`src/rtl/mem_arbiter.sv`:
```
// mem_arbiter: shares one variable-latency PMEM port between instruction fetch and load/store with starvation control
module mem_arbiter #(
  parameter logic [63:0] PMEM_BASE    = 64'h8000_0000,
  parameter int          STARVE_LIMIT = 4
) (
  input  logic        clock,
  input  logic        reset,
  input  logic        if_req_i,
  input  logic [63:0] if_addr_i,
  output logic        if_ready_o,
  output logic        if_rvalid_o,
  output logic [31:0] if_rdata_o,
  output logic        if_err_o,
  input  logic        d_req_i,
  input  logic        d_we_i,
  input  logic [2:0]  d_funct3_i,
  input  logic [63:0] d_addr_i,
  input  logic [63:0] d_wdata_i,
  output logic        d_ready_o,
  output logic        d_rvalid_o,
  output logic [63:0] d_rdata_o,
  output logic        d_err_o,
  output logic        mem_req_o,
  output logic        mem_we_o,
  output logic [63:0] mem_addr_o,
  output logic [63:0] mem_wdata_o,
  output logic [7:0]  mem_wmask_o,
  input  logic        mem_ack_i,
  input  logic [63:0] mem_rdata_i
);
  localparam int SW = $clog2(STARVE_LIMIT + 2);
  typedef enum logic {IDLE, WAIT} state_t;
  state_t state_q, state_d;
  logic [SW-1:0] starve_q, starve_d;
  logic fetch_q, fetch_d;
  logic [2:0] a_q, a_d, f3_q, f3_d;
  logic mem_req_q, mem_req_d, mem_we_q, mem_we_d;
  logic [63:0] mem_addr_q, mem_addr_d, mem_wdata_q, mem_wdata_d;
  logic [7:0] mem_wmask_q, mem_wmask_d;
  logic if_rvalid_q, if_rvalid_d, if_err_q, if_err_d;
  logic [31:0] if_rdata_q, if_rdata_d;
  logic d_rvalid_q, d_rvalid_d, d_err_q, d_err_d;
  logic [63:0] d_rdata_q, d_rdata_d;
  logic idle, starved, d_bad;
  logic [63:0] gaddr, s, ld;
  logic [7:0] base_mask;
  assign idle       = state_q == IDLE;
  assign starved    = starve_q == SW'(STARVE_LIMIT);
  assign d_ready_o  = idle && d_req_i && !(if_req_i && starved);
  assign if_ready_o = idle && if_req_i && !d_ready_o;
  assign gaddr      = d_ready_o ? d_addr_i : if_addr_i;
  always_comb begin
    d_bad = (d_funct3_i[1:0] == 2'd1) ? d_addr_i[0] :
            (d_funct3_i[1:0] == 2'd2) ? |d_addr_i[1:0] :
            (d_funct3_i[1:0] == 2'd3) ? |d_addr_i[2:0] : 1'b0;
    d_bad = d_bad || (!d_we_i && d_funct3_i == 3'b111);
    base_mask = (d_funct3_i[1:0] == 2'd0) ? 8'h01 :
                (d_funct3_i[1:0] == 2'd1) ? 8'h03 :
                (d_funct3_i[1:0] == 2'd2) ? 8'h0F : 8'hFF;
  end
  always_comb begin
    s = mem_rdata_i >> {a_q, 3'b000};
    case (f3_q)
      3'b000:  ld = {{56{s[7]}}, s[7:0]};
      3'b001:  ld = {{48{s[15]}}, s[15:0]};
      3'b010:  ld = {{32{s[31]}}, s[31:0]};
      3'b011:  ld = s;
      3'b100:  ld = {56'b0, s[7:0]};
      3'b101:  ld = {48'b0, s[15:0]};
      3'b110:  ld = {32'b0, s[31:0]};
      default: ld = '0;
    endcase
  end
  always_comb begin
    state_d     = state_q;
    starve_d    = starve_q;
    fetch_d     = fetch_q;
    a_d         = a_q;
    f3_d        = f3_q;
    mem_req_d   = mem_req_q;
    mem_we_d    = mem_we_q;
    mem_addr_d  = mem_addr_q;
    mem_wdata_d = mem_wdata_q;
    mem_wmask_d = mem_wmask_q;
    if_rvalid_d = 1'b0;
    if_err_d    = 1'b0;
    if_rdata_d  = if_rdata_q;
    d_rvalid_d  = 1'b0;
    d_err_d     = 1'b0;
    d_rdata_d   = d_rdata_q;
    if (d_ready_o) begin
      starve_d = if_req_i ? starve_q + SW'(!starved) : '0;
      if (d_bad) begin
        d_rvalid_d = 1'b1;
        d_err_d    = 1'b1;
        d_rdata_d  = '0;
      end else begin
        state_d     = WAIT;
        fetch_d     = 1'b0;
        a_d         = d_addr_i[2:0];
        f3_d        = d_funct3_i;
        mem_req_d   = 1'b1;
        mem_we_d    = d_we_i;
        mem_addr_d  = (gaddr - PMEM_BASE) & ~64'h7;
        mem_wdata_d = d_wdata_i << {d_addr_i[2:0], 3'b000};
        mem_wmask_d = d_we_i ? base_mask << d_addr_i[2:0] : 8'h00;
      end
    end else if (if_ready_o) begin
      starve_d = '0;
      if (|if_addr_i[1:0]) begin
        if_rvalid_d = 1'b1;
        if_err_d    = 1'b1;
        if_rdata_d  = '0;
      end else begin
        state_d     = WAIT;
        fetch_d     = 1'b1;
        a_d         = if_addr_i[2:0];
        mem_req_d   = 1'b1;
        mem_we_d    = 1'b0;
        mem_addr_d  = (gaddr - PMEM_BASE) & ~64'h7;
        mem_wmask_d = 8'h00;
      end
    end else if (!idle && mem_ack_i) begin
      state_d   = IDLE;
      mem_req_d = 1'b0;
      if (fetch_q) begin
        if_rvalid_d = 1'b1;
        if_rdata_d  = a_q[2] ? mem_rdata_i[63:32] : mem_rdata_i[31:0];
      end else begin
        d_rvalid_d = 1'b1;
        d_rdata_d  = mem_we_q ? '0 : ld;
      end
    end
  end
  always_ff @(posedge clock) begin
    if (reset) begin
      state_q     <= IDLE;
      starve_q    <= '0;
      fetch_q     <= 1'b0;
      a_q         <= '0;
      f3_q        <= '0;
      mem_req_q   <= 1'b0;
      mem_we_q    <= 1'b0;
      mem_addr_q  <= '0;
      mem_wdata_q <= '0;
      mem_wmask_q <= '0;
      if_rvalid_q <= 1'b0;
      if_err_q    <= 1'b0;
      if_rdata_q  <= '0;
      d_rvalid_q  <= 1'b0;
      d_err_q     <= 1'b0;
      d_rdata_q   <= '0;
    end else begin
      state_q     <= state_d;
      starve_q    <= starve_d;
      fetch_q     <= fetch_d;
      a_q         <= a_d;
      f3_q        <= f3_d;
      mem_req_q   <= mem_req_d;
      mem_we_q    <= mem_we_d;
      mem_addr_q  <= mem_addr_d;
      mem_wdata_q <= mem_wdata_d;
      mem_wmask_q <= mem_wmask_d;
      if_rvalid_q <= if_rvalid_d;
      if_err_q    <= if_err_d;
      if_rdata_q  <= if_rdata_d;
      d_rvalid_q  <= d_rvalid_d;
      d_err_q     <= d_err_d;
      d_rdata_q   <= d_rdata_d;
    end
  end
  assign mem_req_o   = mem_req_q;
  assign mem_we_o    = mem_we_q;
  assign mem_addr_o  = mem_addr_q;
  assign mem_wdata_o = mem_wdata_q;
  assign mem_wmask_o = mem_wmask_q;
  assign if_rvalid_o = if_rvalid_q;
  assign if_err_o    = if_err_q;
  assign if_rdata_o  = if_rdata_q;
  assign d_rvalid_o  = d_rvalid_q;
  assign d_err_o     = d_err_q;
  assign d_rdata_o   = d_rdata_q;
endmodule

```
`config.mk`:
```
export PLATFORM = ihp-sg13g2
export DESIGN_NAME = mem_arbiter
export DESIGN_NICKNAME = d
export VERILOG_FILES = /design/src/rtl/mem_arbiter.sv
export SDC_FILE = /design/constraint.sdc
export NUM_CORES = 1
export LEC_CHECK = 0
export BUFFER_PORTS_ARGS = -buffer_cell sg13g2_buf_2
export CORE_ASPECT_RATIO = 1.5
export CORE_MARGIN = 24
export CORE_UTILIZATION = 35
export DETAILED_ROUTE_END_ITERATION = 7
export PLACE_DENSITY = 0.57
export SLEW_MARGIN = 20
export SYNTH_ARGS = -nofsm -noshare
export SYNTH_HDL_FRONTEND = slang
export SYNTH_SLANG_ARGS = --single-unit
```
`constraint.sdc`:
```
create_clock -name clock -period 1.8 [get_ports clock]
set_clock_uncertainty 0.1 [all_clocks]
set_input_delay 0.18 -clock clock [delete_from_list [all_inputs] [get_ports clock]]
set_output_delay 0.18 -clock clock [all_outputs]
set_load 0.02 [all_outputs]
```
==> Yosys cells after proc, flatten, opt, wreduce, memory -nomap -nowiden <==
Index checks and enable logic that the tools add are counted.
{ "word_totals": {"ff_bits": 248, "inputBits": 265} }
{ "classes": {"n_addsub": 2, "n_eq_ne": 18, "shift": 3, "mux": 56, "bitwise": 4, "n_reduce_logical": 30} }
{ "ops": {"columns": ["operator", "count"], "rows": [
  ["two-way mux 64 bit", 11],
  ["one-hot mux 64 bit (7 select lines)", 1],
  ["two-way mux 32 bit", 5],
  ["two-way mux 8 bit", 8],
  ["left shift 64 x 6 -> 64 bit", 1],
  [">> shifter 64 x 6 -> 64 bit", 1],
  ["subtractor 64 x 32 -> 64 bit (second input constant)", 1],
  ["two-way mux 1 bit", 24],
  ["two-way mux 3 bit", 7],
  ["== test 3 bit (second input constant)", 5],
  ["AND reduction 4 bit", 2],
  ["nonzero test 2 bit", 4],
  ["OR reduction 2 bit", 4],
  ["left shift 8 x 3 -> 8 bit", 1],
  ["logical AND 1 bit", 7],
  ["== test 3 x 2 -> 1 bit (second input constant)", 2],
  ["inequality test 2 x 1 -> 1 bit (second input constant)", 3],
  ["inequality test 2 bit (second input constant)", 3],
  ["AND reduction 3 bit", 2],
  ["OR reduction 3 bit", 2],
  ["== test 2 bit (second input constant)", 2],
  ["logical NOT 1 bit", 4],
  ["inverter 1 bit", 4],
  ["adder 3 x 1 -> 3 bit", 1],
  ["8 further kinds", 8]
]} }

==> Depth between registers and ports, before layout <==
Gate-level depths: netlist (run 1).
{ "depth": {"word_depth": 9, "depth_mapped": 13, "depth_no_buf": 7} }

==> Least setup slack after synthesis (run 1) <==
Ideal clock, no wire load.
{ "synth_timing": {"path_kind": "flip-flop to flip-flop", "start": "register mem_req_o (netlist name)", "end": "register mem_addr_q[41], in the netlist mem_addr_o[41]", "setup_time_ps": 121, "arrival_ps": 1378, "required_time_ps": 1579, "path_slack_ps": 202, "stages_incl_launch_ff": 13, "synth_period_minus_slack_ps": 1598, "path_cell_list": "dfrbpq_1 > buf_8 > nand2b_1 > a21o_1 > buf_4 > inv_4 > buf_16 > mux2_1 > buf_4 > or4_1 > buf_1 > or4_1 > nand3_1"} }
{ "synth_lines": {"columns": ["element", "line_no", "source"], "rows": [
  ["to (signal assigned)", "161", "mem_addr_q <= mem_addr_d;"],
  ["to (decl)", "38", "logic [63:0] mem_addr_q, mem_addr_d, mem_wdata_q, mem_wdata_d;"]
]} }

==> Worst setup path after layout (run 1) <==
{ "layout_timing": {"start": "input port d_funct3_i[2]", "end": "register mem_addr_q[62], in the netlist mem_addr_o[62]"} }
{ "layout_between": {"elab_chain_cells": 5} }
{ "layout_rtl": {"columns": ["element", "line_no", "source"], "rows": [
  ["from (decl)", "16", "input logic [2:0] d_funct3_i,"],
  ["== test 3 bit", "56", "d_bad = d_bad || (!d_we_i && d_funct3_i == 3'b111);"],
  ["logical AND 1 bit", "56", null],
  ["logical OR 1 bit", "56", null],
  ["inequality test 2 bit (no source line)", null, null],
  ["AND reduction 3 bit (no source line)", null, null]
]} }
Every way passes these cells.
A chain may end at the register's enable or synchronous reset.

==> results summary, run 1 <==
The run finished, with violations left. The checks that failed: negative setup slack. The well-tap cell count is 0. The max-slew violation count is 0.

The sequential fraction of the synthesis area is 0.417. The leftover overflow at the end of global routing is 0. The clock latency at the later pin of the worst-skew pair came out at 0.26 ns. The analysis attributes to net switching a power of 3.24 mW.

Of the total power, combinational logic draws 0.158. The initial utilization of the core area, before any placement, comes to 0.354. The routability congestion estimate from global placement came out at 0.629. Setup violations remaining at the end of the flow were counted as 1.

The detailed router used layers up to and including Metal5. The worst hold path was traced through 3 stages. The via count of the first global-routing pass is 16300. The total via count after detailed routing came out at 15800. In this run the horizontal extent of the chip is 282 um. The summed instance area of the synthesized netlist came out at 28800 um^2.

The sink count of the clock tree is 245. The floorplan core area came out at 81300 um^2. In this run the count of I/O pins placed on the die edge is 505. The nature of the critical path endpoint is a register. A synthesized cell averages 16.4 um^2. After synthesis, the cell types taking the most area are sg13g2_dfrbpq_1 42%, sg13g2_mux2_1 8.8%, sg13g2_mux4_1 4.9%. The routed wire length per instance is 36.3 um.

The final design area excluding fillers came out at 37100 um^2. After layout, the worst setup slack is -0.00591 ns. Clock-pin slew was measured on the worst setup and hold paths at 0.03 ns. The portion of total power attributed to sequential cells came out at 0.510. The cell internal power dissipation came out at 12.1 mW. The area enclosed by the die boundary is 113000 um^2. The number of cells on the worst reg-to-reg path is 10. The post-synthesis instance total is 1755. The transition at the pin with the smallest max-transition slack came out at 0.412 ns. For this design the static power due to leakage is 2960 nW. The total of fill cells in the finished design is 5006. Ranked by instance count, the synthesized netlist is headed by 245 x sg13g2_dfrbpq_1, 182 x sg13g2_nand2_1, 179 x sg13g2_nor2_1, 139 x sg13g2_mux2_1, 130 x sg13g2_a21oi_1.

The maximum frequency from static timing analysis came out at 0.554 GHz. The final period utilization is 1.00. After detailed routing, the wire length on Metal2 is 44.4 mm.

The maximum vdd drop came out at 13500 uV. The dominant register cell in the synthesized netlist is sg13g2_dfrbpq_1. Summed over all nets, wire length on Metal4 after detailed routing comes to 3.89 mm. TritonCTS built the clock tree.

The cell sitting at the root of the clock tree is a sg13g2_buf_16. The count of maximum capacitance violations is 0. The H-tree level count is 3. After detailed routing, the number of vias per cell comes to 6.06. The first-pass iteration count of the detailed router came out at 5. sg13g2_dfrbpq_1 takes more of the synthesized area than any other cell. The floorplan has 92 rows. The initial antenna violation count is 0. The number of buffers inserted during clock tree synthesis came out at 40.

The number of nets in the finished design came out at 2876. The number of endpoints with negative hold slack in the final report came to 0. By startpoint and endpoint, the worst setup path is classified as primary input to register. The arrival time of data at the critical path endpoint came out at 1.85 ns. The total placed instance area came out at 34900 um^2. Entering global routing, the biggest net connects 9 pins. The power share of the clock group came out at 0.331. The routed design uses 46.4 mm of Metal3 wire. For this block, the routed nets add up to 94.7 mm of wire. The total power divided by cell area is 413 nW/um^2.

The min-delay analysis places its worst path in the category primary input to register. Setup repair after global routing could not meet its margin everywhere. After routing, the total negative slack on setup checks comes to -0.00591 ns. The die height came out at 399 um. The violation count after the first detailed-routing iteration came out at 1122. In the routed design, unresolved DRC markers number 0. The worst setup timing slack at the placement stage came out at -0.0462 ns. The global-route wire length before repair came out at 133 mm. The most common cell in the synthesized netlist is sg13g2_dfrbpq_1.

The switching share of power came out at 0.211. 0 antenna diodes ended up in the layout. The post-layout instance count excluding filler cells came out at 2611. The worst setup path is launched from a primary input. The number of distinct library cell variants in the gate-level netlist after synthesis came out at 39. The synthesis-to-layout area growth is 29.0%.

The max-fanout violation count was 0. In this run the remaining antenna-violating nets after routing total 0. The proportion of layout cells with a drive suffix above 1 came out at 0.245.

The overall fraction of global-route tracks in use came out at 0.106. The worst pin sits at a relative slew slack of 0.836. The count of input and output buffers is 501. The instance count after placement with tap cells included came out at 2548. The final HPWL from detailed placement came out at 81.0 mm.

The share of Yosys cell area claimed by the top area cell type is 0.417. The synthesis warning total is 1. The maximum fanout encountered on the critical timing path came out at 8. The maximum buffer depth of the clock tree is 3. The final critical path time including I/O delays and setup came out at 1.81 ns. The number of register bits inferred by synthesis is 245. The required arrival time at the worst endpoint is 1.84 ns.
==> flip-flops by register name, summed over array words and instances, names as in the netlist, 3 cells and up <==
register,flops
d_rdata_o,64
mem_wdata_o,64
mem_addr_o,61
if_rdata_o,32
mem_wmask_o,8
a_q,3
f3_q,3
starve_q,3
==> cells in the final DEF (no fill, tap or decap), types with 19 or more instances in the layout <==
cell	synthesis	final
sg13g2_a21oi_1	130	129
sg13g2_a221oi_1	59	59
sg13g2_a22oi_1	85	85
sg13g2_and2_1	69	68
sg13g2_buf_1	110	218
sg13g2_buf_16	3	41
sg13g2_buf_2	51	537
sg13g2_buf_8	26	19
sg13g2_dfrbpq_1	245	243
sg13g2_inv_1	20	20
sg13g2_mux2_1	139	139
sg13g2_mux4_1	37	37
sg13g2_nand2_1	182	182
sg13g2_nand3_1	43	43
sg13g2_nor2_1	179	178
sg13g2_nor2b_1	24	24
sg13g2_nor3_1	98	98
sg13g2_o21ai_1	89	89
sg13g2_tiehi	1	245
==> cell type report <==
type | instances | area, um^2 | area share
Tie cell | 248 | 1800 | 0.0485
Multi-Input combinational cell | 1263 | 14100 | 0.381
Sequential cell | 245 | 12000 | 0.323
Timing Repair Buffer | 792 | 7170 | 0.193
Inverter | 21 | 120 | 0.00323
Clock buffer | 42 | 1880 | 0.0507
==> path summary, 6_finish.rpt <==
| check | startpoint | end | slack, ns |
|---|---|---|---|
| setup / recovery | d_funct3_i[2] | mem_addr_o[62] | -0.006 |
| hold / removal | mem_ack_i | mem_req_o | 0.05 |
| setup reg to reg | starve_q[2] | mem_addr_o[62] | 0.09 |
| hold reg to reg | if_rdata_o[17] | if_rdata_o[17] | 0.18 |
==> worst max-delay path, stage by stage <==
cell	delay, ns
sg13g2_dlygate4sd3_1	0.37
sg13g2_buf_2	0.10
sg13g2_nand2b_1	0.04
sg13g2_nand4_1	0.25
sg13g2_a21o_2	0.24
sg13g2_buf_8	0.11
sg13g2_buf_8	0.09
sg13g2_buf_1	0.17
sg13g2_a221oi_1	0.19
sg13g2_nand3b_1	0.10
==> layer usage <==
metal | up-vias | track usage
Metal4 | 6 | 0.00400
Metal3 | 496 | 0.183
Metal2 | 7409 | 0.243
Metal5 | - | 0
Metal1 | 7919 | -
==> cell families (layout without fill, tap and decap cells) <==
kind of cell,count (synthesis),in the layout,share of synthesized area
AO/OA/AOI/OAI,381,381,0.139
other,2,248,0.000505
multiplexers,176,176,0.137
flip-flops,245,245,0.417
XOR/XNOR,13,13,0.00656
buffers and inverters,245,855,0.0912
AND/OR/NAND/NOR,693,693,0.209
==> stage by stage <==
step	power, mW	hold WS [ns]	util
global placement	10.2	0.174	0.430
global route	15.8	0.00221	0.457
finish	15.3	0.0477	0.457
floorplan	9.33	0.184	-
detailed placement	10.2	0.178	0.430
CTS	15.4	0.000807	0.455
==> power groups by stage <==
| stage | clock [mW] | combinational, mW | sequential (mW) |
|---|---|---|---|
| final | 5.08 | 2.42 | 7.82 |
| after detailed placement | 0 | 2.36 | 7.88 |
| after floorplan | 0 | 1.36 | 7.97 |
| after global placement | 0 | 2.35 | 7.88 |
| after global routing | 5.37 | 2.62 | 7.84 |
| after CTS | 5.15 | 2.39 | 7.82 |
==> what timing repair did <==
| item | 4_1_cts | 5_1_grt |
|---|---|---|
| gates resized for setup | 2 | 14 |
| endpoints found under the setup margin | 1 | 90 |
| setup buffers | 0 | 11 |
| pin swaps | 0 | 6 |
| hold endpoints to repair | 10 | 0 |
| hold buffers | 10 | 0 |
Power figures use the tool's default switching activity.
==> run 2: changes to the inputs <==
CORE_UTILIZATION = 54   (was 35)
PLACE_DENSITY = 0.83   (was 0.57)
==> run 2 against run 1 <==
Compared with the run above: the flow now finishes without violations; power shrank 0.82%; non-clock buffer count is 20 lower; flip-flop and latch count unchanged; via count is 4.3% higher; largest cell class unchanged.
==> results summary, run 2 (synthesized netlist as in run 1, its figures left out) <==
The total power divided by cell area came out at 413 nW/um^2. The die height is 331 um. The register-to-register path setup slack is 0.09 ns. The well-tap cell count is 0.

The tree is rooted in a sg13g2_buf_16. The violation count after the first detailed-routing iteration is 1430. The transition at the pin with the smallest max-transition slack is 0.374 ns. The die span in x came out at 236 um.

The flow ran to the end, and the final reports show no timing, DRC or antenna violations. The maximum vdd drop came out at 8180 uV. The power share of the clock group is 0.330. Entering global routing, the biggest net connects 9 pins.

The final critical path time including I/O delays and setup is 1.71 ns. The total setup violations reported at the end of the flow came out at 0. The post-route worst setup slack came out at 0.0950 ns. The post-cts hold buffer count is 0. The overall fraction of global-route tracks in use is 0.143. At the end of routability-driven placement, the weighted congestion stood at 0.620. Dividing the detail-routed wire length by the instance count gives 34.0 um. TritonCTS built the clock tree. The final period utilization is 0.947. The H-tree generated during clock tree synthesis spans 3 levels.

For this block, the via count after detailed routing is 16500. Prior to clock tree synthesis, the placed netlist has a worst setup slack of 0.0193 ns. Setup repair after global routing left no endpoint under its margin.

The filler cells instantiated in the layout total 2458. In this run the count of I/O pins placed on the die edge is 505. The HPWL after detailed placement is 74.7 mm. The normalized max-slew margin is 0.851.

The maximum frequency from static timing analysis is 0.587 GHz. STA puts the critical path data arrival time at 1.73 ns. The switching share of power is 0.207.

The floorplan core area came out at 52600 um^2. STA classifies the critical path endpoint as a register. The per-cell via count in the routed design is 6.37. The first-pass iteration count of the detailed router is 7. The cell internal power dissipation is 12.1 mW. The count of maximum capacitance violations is 0. The clock latency at the later pin of the worst-skew pair came out at 0.26 ns. The effective utilization at floorplan came out at 0.547. Of the total power, combinational logic draws 0.155. The accumulated negative setup slack came out at 0 ns. The synthesis-to-layout area growth came out at 27.9%. The max-slew violation count came out at 0. The maximum fanout encountered on the critical timing path came out at 8.

The global-route wire length before repair is 125 mm. For this run the aggregate overflow at the end of global routing stands at 0. The amount of wire on Metal3 after detailed routing came out at 38.7 mm.

The final core utilization came out at 0.699. The library cells used most frequently in the layout, excluding fill and tap cells, are 532 x sg13g2_buf_2, 245 x sg13g2_tiehi, 243 x sg13g2_dfrbpq_1, 215 x sg13g2_buf_1, 182 x sg13g2_nand2_1. The commonest non-fill, non-tap cell in the layout is sg13g2_buf_2. The final antenna diode count came out at 0. The maximum buffer depth of the clock tree came out at 3.

The floorplan row count came out at 74. Wire segments on Metal4 add up to 6.92 mm in the final route. Of the total power, registers draw 0.515. The initial antenna violation count is 0.

The number of remaining DRC errors came out at 0. In this run the static leakage power is 1250 nW. Clock-pin slew was measured on the worst setup and hold paths at 0.02 ns.

The number of endpoints with negative hold slack in the final report is 0. The start-to-end type of the worst setup path is register to register. For this design the total switching power over the nets is 3.14 mW. The number of buffers inserted during clock tree synthesis came out at 40. The count of input and output buffers is 501. The proportion of layout cells with a drive suffix above 1 is 0.243. The number of nets in the finished design is 2856. The sink count of the clock tree came out at 245. The tightest min-delay check is of the primary input to register type.

The post-route Metal2 wirelength came out at 42.4 mm. After layout, the design draws a total of 15.2 mW. The floorplan step defined a die boundary enclosing 78200 um^2. The required arrival time at the worst endpoint came out at 1.82 ns. The total wire length after detailed routing is 88.2 mm.

The max-fanout violation count is 0. The worst hold margin came out at 0.0417 ns. The via count of the first global-routing pass came to 16100.

The worst setup path is launched from a register. The post-detailed-route count of antenna-violating nets came out at 0.
## run 2: through the flow
step           instances  cell area (um^2)
2_1_floorplan       2001             30600
3_3_place_gp        2546             34900
3_5_place_dp        2546             34900
4_1_cts             2588             36800
5_1_grt             2591             36800
6_report            2591             36800
## run 2: power by group through the flow
stage                     Combinational, mW  Clock [mW]  Sequential [mW]
after global routing                   2.52        5.24             7.84
final                                  2.36        5.02             7.83
after floorplan                        1.36           0             7.97
after CTS                              2.30        5.04             7.83
after detailed placement               2.29           0             7.88
after global placement                 2.24           0             7.87
## run 2: critical path, stage by stage (launching register included)
cell,delay [ns]
sg13g2_dfrbpq_1,0.22
sg13g2_nor2b_2,0.13
sg13g2_a21o_1,0.15
sg13g2_buf_2,0.15
sg13g2_a21o_1,0.12
sg13g2_buf_1,0.13
sg13g2_buf_2,0.18
sg13g2_buf_1,0.17
sg13g2_a221oi_1,0.12
sg13g2_nor3_1,0.10
## run 2: worst paths after layout
kind / from / to / cells after the start
worst max-delay path: starve_q[2] / mem_addr_o[12] / 9
worst min-delay path: d_funct3_i[2] / f3_q[2] / 3
worst min register to register: if_rdata_o[13] / if_rdata_o[13] / 2
worst max register to register: starve_q[2] / mem_addr_o[12] / 9
## run 2: repair_timing
item                                    4_1_cts  5_1_grt
setup buffers                                 0        3
endpoints found under the setup margin        0       93
resized for setup                             0       11
## run 2: cell type report
class | instances | area [um^2] | area share
flip-flops and latches | 245 | 12000 | 0.326
tie cells | 248 | 1800 | 0.0489
clock buffers | 42 | 1880 | 0.0512
multi-input cells | 1263 | 14100 | 0.384
repair buffers | 772 | 6870 | 0.187
inverters | 21 | 120 | 0.00325
## run 2: per-layer routing
layer	track usage	part of all wire
Metal5	0	0.0023
Metal4	0.0173	0.078
Metal3	0.220	0.44
Metal2	0.351	0.48
==> run 3: changes to the inputs <==
--- a/config.mk
+++ b/config.mk
@@ -7,5 +7,4 @@
 export LEC_CHECK = 0
 export BUFFER_PORTS_ARGS = -buffer_cell sg13g2_buf_2
-export CORE_ASPECT_RATIO = 1.5
 export CORE_MARGIN = 24
 export CORE_UTILIZATION = 54
--- a/constraint.sdc
+++ b/constraint.sdc
@@ -3,3 +3,3 @@
 set_input_delay 0.18 -clock clock [delete_from_list [all_inputs] [get_ports clock]]
 set_output_delay 0.18 -clock clock [all_outputs]
-set_load 0.02 [all_outputs]
+set_load 0.005 [all_outputs]
==> run 3 against run 2 <==
Compared with the run above: global-route usage up 0.17 points; non-clock buffer count up 8; maximum frequency down 2.2%; sequential power about the same; critical path depth up 2; combinational power down 6%; first-iteration DRC count up 9.3%; via count up 1.2%; flip-flop and latch count unchanged; die area down 0.58%; sequential share of layout area up 0.053 points; register-to-register slack about the same.
==> results summary, run 3 (synthesized netlist as in run 1, its figures left out) <==
The post-layout instance count excluding filler cells came out at 2599. In this run the cell area measured after placement is 34700 um^2. The routed layout has 16700 vias. The final period utilization came out at 0.969. The power share of the clock group came out at 0.315.

STA classifies the critical path endpoint as a register. The arrival time of data at the critical path endpoint came out at 1.81 ns. The post-route Metal2 wirelength came out at 42.7 mm. The total of fill cells in the finished design is 2409. The initial antenna violation count came to 0. The effective utilization at floorplan is 0.551. The amount of wire on Metal3 after detailed routing is 39.4 mm. For this run the aggregate overflow at the end of global routing stands at 0.

Walking the worst path, the cells encountered are dlygate4sd3_1, buf_2, nand2b_1, nand4_1, a21o_1, buf_8, buf_1, buf_1, nor3_1, a21oi_1, nor2_1. The switching power of the nets is 2.99 mW. The uppermost signal routing layer after detailed routing is Metal5.

The switching share of power came out at 0.204. The total wire length after detailed routing is 89.2 mm. CTS placed an instance of sg13g2_buf_8 at the clock tree root.

The final antenna diode count came out at 0. The final HPWL from detailed placement is 75.0 mm. Across the VDD grid, the largest voltage drop is 6430 uV.

In the final layout, the share of cells above drive strength 1 is 0.239. The combinational share of power came out at 0.152. The total setup violations reported at the end of the flow is 0.

The max-slew violation count is 0. The critical path is of the primary input to register type. The clock input transition at the sequential cells of the worst setup and hold paths is 0.03 ns.

The synthesis-to-layout area growth came out at 27.7%. The first-pass iteration count of the detailed router is 5. The worst hold margin came out at 0.0260 ns. In this run the worst path has a maximum fanout of 8. The cell internal power dissipation came out at 11.7 mW. The count of nets left with antenna violations once routing finished came out at 0. The violation count after the first detailed-routing iteration is 1563. The min-delay analysis places its worst path in the category primary input to register. The slowest stage of the critical path belongs to the cell sg13g2_dlygate4sd3_1. The run finished with clean final reports. For this run, the total global-route usage over all layers was measured as 0.145. In this run the core area contains 60 standard-cell rows. The transition at the pin with the smallest max-transition slack came out at 0.421 ns. The per-cell via count in the routed design is 6.42.

The global-route wire length before repair is 127 mm. The number of remaining DRC errors came out at 0. The floorplan step set the die height to 279 um.

The maximum single-stage delay on the critical path came out at 0.37 ns. The maximum frequency from static timing analysis came out at 0.573 GHz. The via count of the first global-routing pass was 16300. Setup repair after global routing left no endpoint under its margin. For this design the static power due to leakage is 1230 nW. Clock tree synthesis found a total of 245 sinks. The count of input and output buffers came out at 501. The tool flagged a number of max-cap violations equal to 0. For this design the ratio of total power to cell area is 399 nW/um^2. Summed over all nets, wire length on Metal4 after detailed routing comes to 7.02 mm. The final critical path time including I/O delays and setup came out at 1.74 ns. The well-tap cell count came out at 0.

The maximum buffer depth of the clock tree is 3. The share of total power dissipated in sequential elements is 0.533. Once placement completed, the tool counted placed cells totaling 2536. Headroom to the max-slew limit came out at 0.832.

The number of I/O pins is 505. The top cell types in the final layout, fill and taps aside, are 535 x sg13g2_buf_2, 245 x sg13g2_tiehi, 244 x sg13g2_dfrbpq_1, 213 x sg13g2_buf_1, 182 x sg13g2_nand2_1. The die is 279 um wide. The clock latency at the later pin of the worst-skew pair is 0.30 ns. The floorplan core area came out at 52300 um^2. The number of buffers inserted during clock tree synthesis came out at 40. The H-tree level count is 3. The clock tree from TritonCTS is built. The number of nets in the finished design came out at 2864.

The accumulated negative setup slack is 0 ns. The final design area excluding fillers is 36700 um^2. The number of endpoints with negative hold slack in the final report came out at 0. STA classifies the critical path startpoint as a primary input. The library cell used most frequently in the layout, excluding fill and tap cells, is sg13g2_buf_2. The area enclosed by the die boundary came out at 77700 um^2.

Entering global routing, the biggest net connects 9 pins. At the end of routability-driven placement, the weighted congestion stood at 0.642. The max-fanout violation count came out at 0. The required arrival time at the worst endpoint is 1.86 ns. The most numerous cell type found on the critical path is sg13g2_buf_1. The routed wire length per instance is 34.3 um.
==> run 3: cell count changes in the layout (fill, tap and decap cells not counted), sizes merged <==
cell and change:
buf -7, dlygate4sd3 +15
==> run 3: final timing paths <==
check	start	endpoint	slack [ns]	depth (start not counted)
worst max-delay path	d_funct3_i[2]	mem_wdata_o[17]	0.06	11
worst min-delay path	d_funct3_i[1]	f3_q[1]	0.03	3
worst max register to register	a_q[1]	d_rdata_o[12]	0.10	9
worst min register to register	if_rdata_o[0]	if_rdata_o[0]	0.19	2
==> run 3: worst max-delay path: cells and delay by family <==
| kind | cells | cell delay, ns |
|---|---|---|
| and+or+nand+nor | 4 | 0.46 |
| buffers and inverters | 5 | 0.87 |
| AOI/OAI and AO/OA | 2 | 0.29 |
==> run 3: layout make-up <==
cell class	count	area [um^2]	share of cell area
multi-input cells	1263	14100	0.385
flip-flops and latches	245	12000	0.327
clock buffers	42	1690	0.0459
tie cells	248	1800	0.0490
inverters	21	120	0.00326
repair buffers	780	7000	0.191
==> run 3: repair_timing <==
item | in CTS | in global routing
setup buffers | 1 | 5
hold endpoints to repair | 15 | 0
gates resized for setup | 1 | 7
gates cloned | 0 | 0
endpoints found under the setup margin | 2 | 50
hold buffers | 15 | 0
pin swaps | 1 | 4
==> run 3: power by group through the flow <==
stage	Clock [mW]	Combinational, mW	Sequential, mW
2_1_floorplan	0	1.36	7.84
3_3_place_gp	0	2.09	7.88
3_5_place_dp	0	2.14	7.88
4_1_cts	4.62	2.17	7.82
5_1_grt	4.83	2.39	7.84
6_report	4.62	2.23	7.83
==> run 3: metrics by stage <==
stage | worst slack, ns | util | total power, mW
2_1_floorplan | 0.232 | - | 9.20
3_3_place_gp | 0.0463 | 0.665 | 9.96
3_5_place_dp | -0.0226 | 0.665 | 10.0
4_1_cts | 0.00217 | 0.702 | 14.6
5_1_grt | 0.00155 | 0.703 | 15.1
6_report | 0.0562 | 0.703 | 14.7
==> run 3: layer usage <==
| layer | vias up | GRT usage |
|---|---|---|
| Metal5 | - | 0 |
| Metal4 | 14 | 0.0131 |
| Metal3 | 948 | 0.228 |
| Metal2 | 7836 | 0.352 |
| Metal1 | 7895 | - |
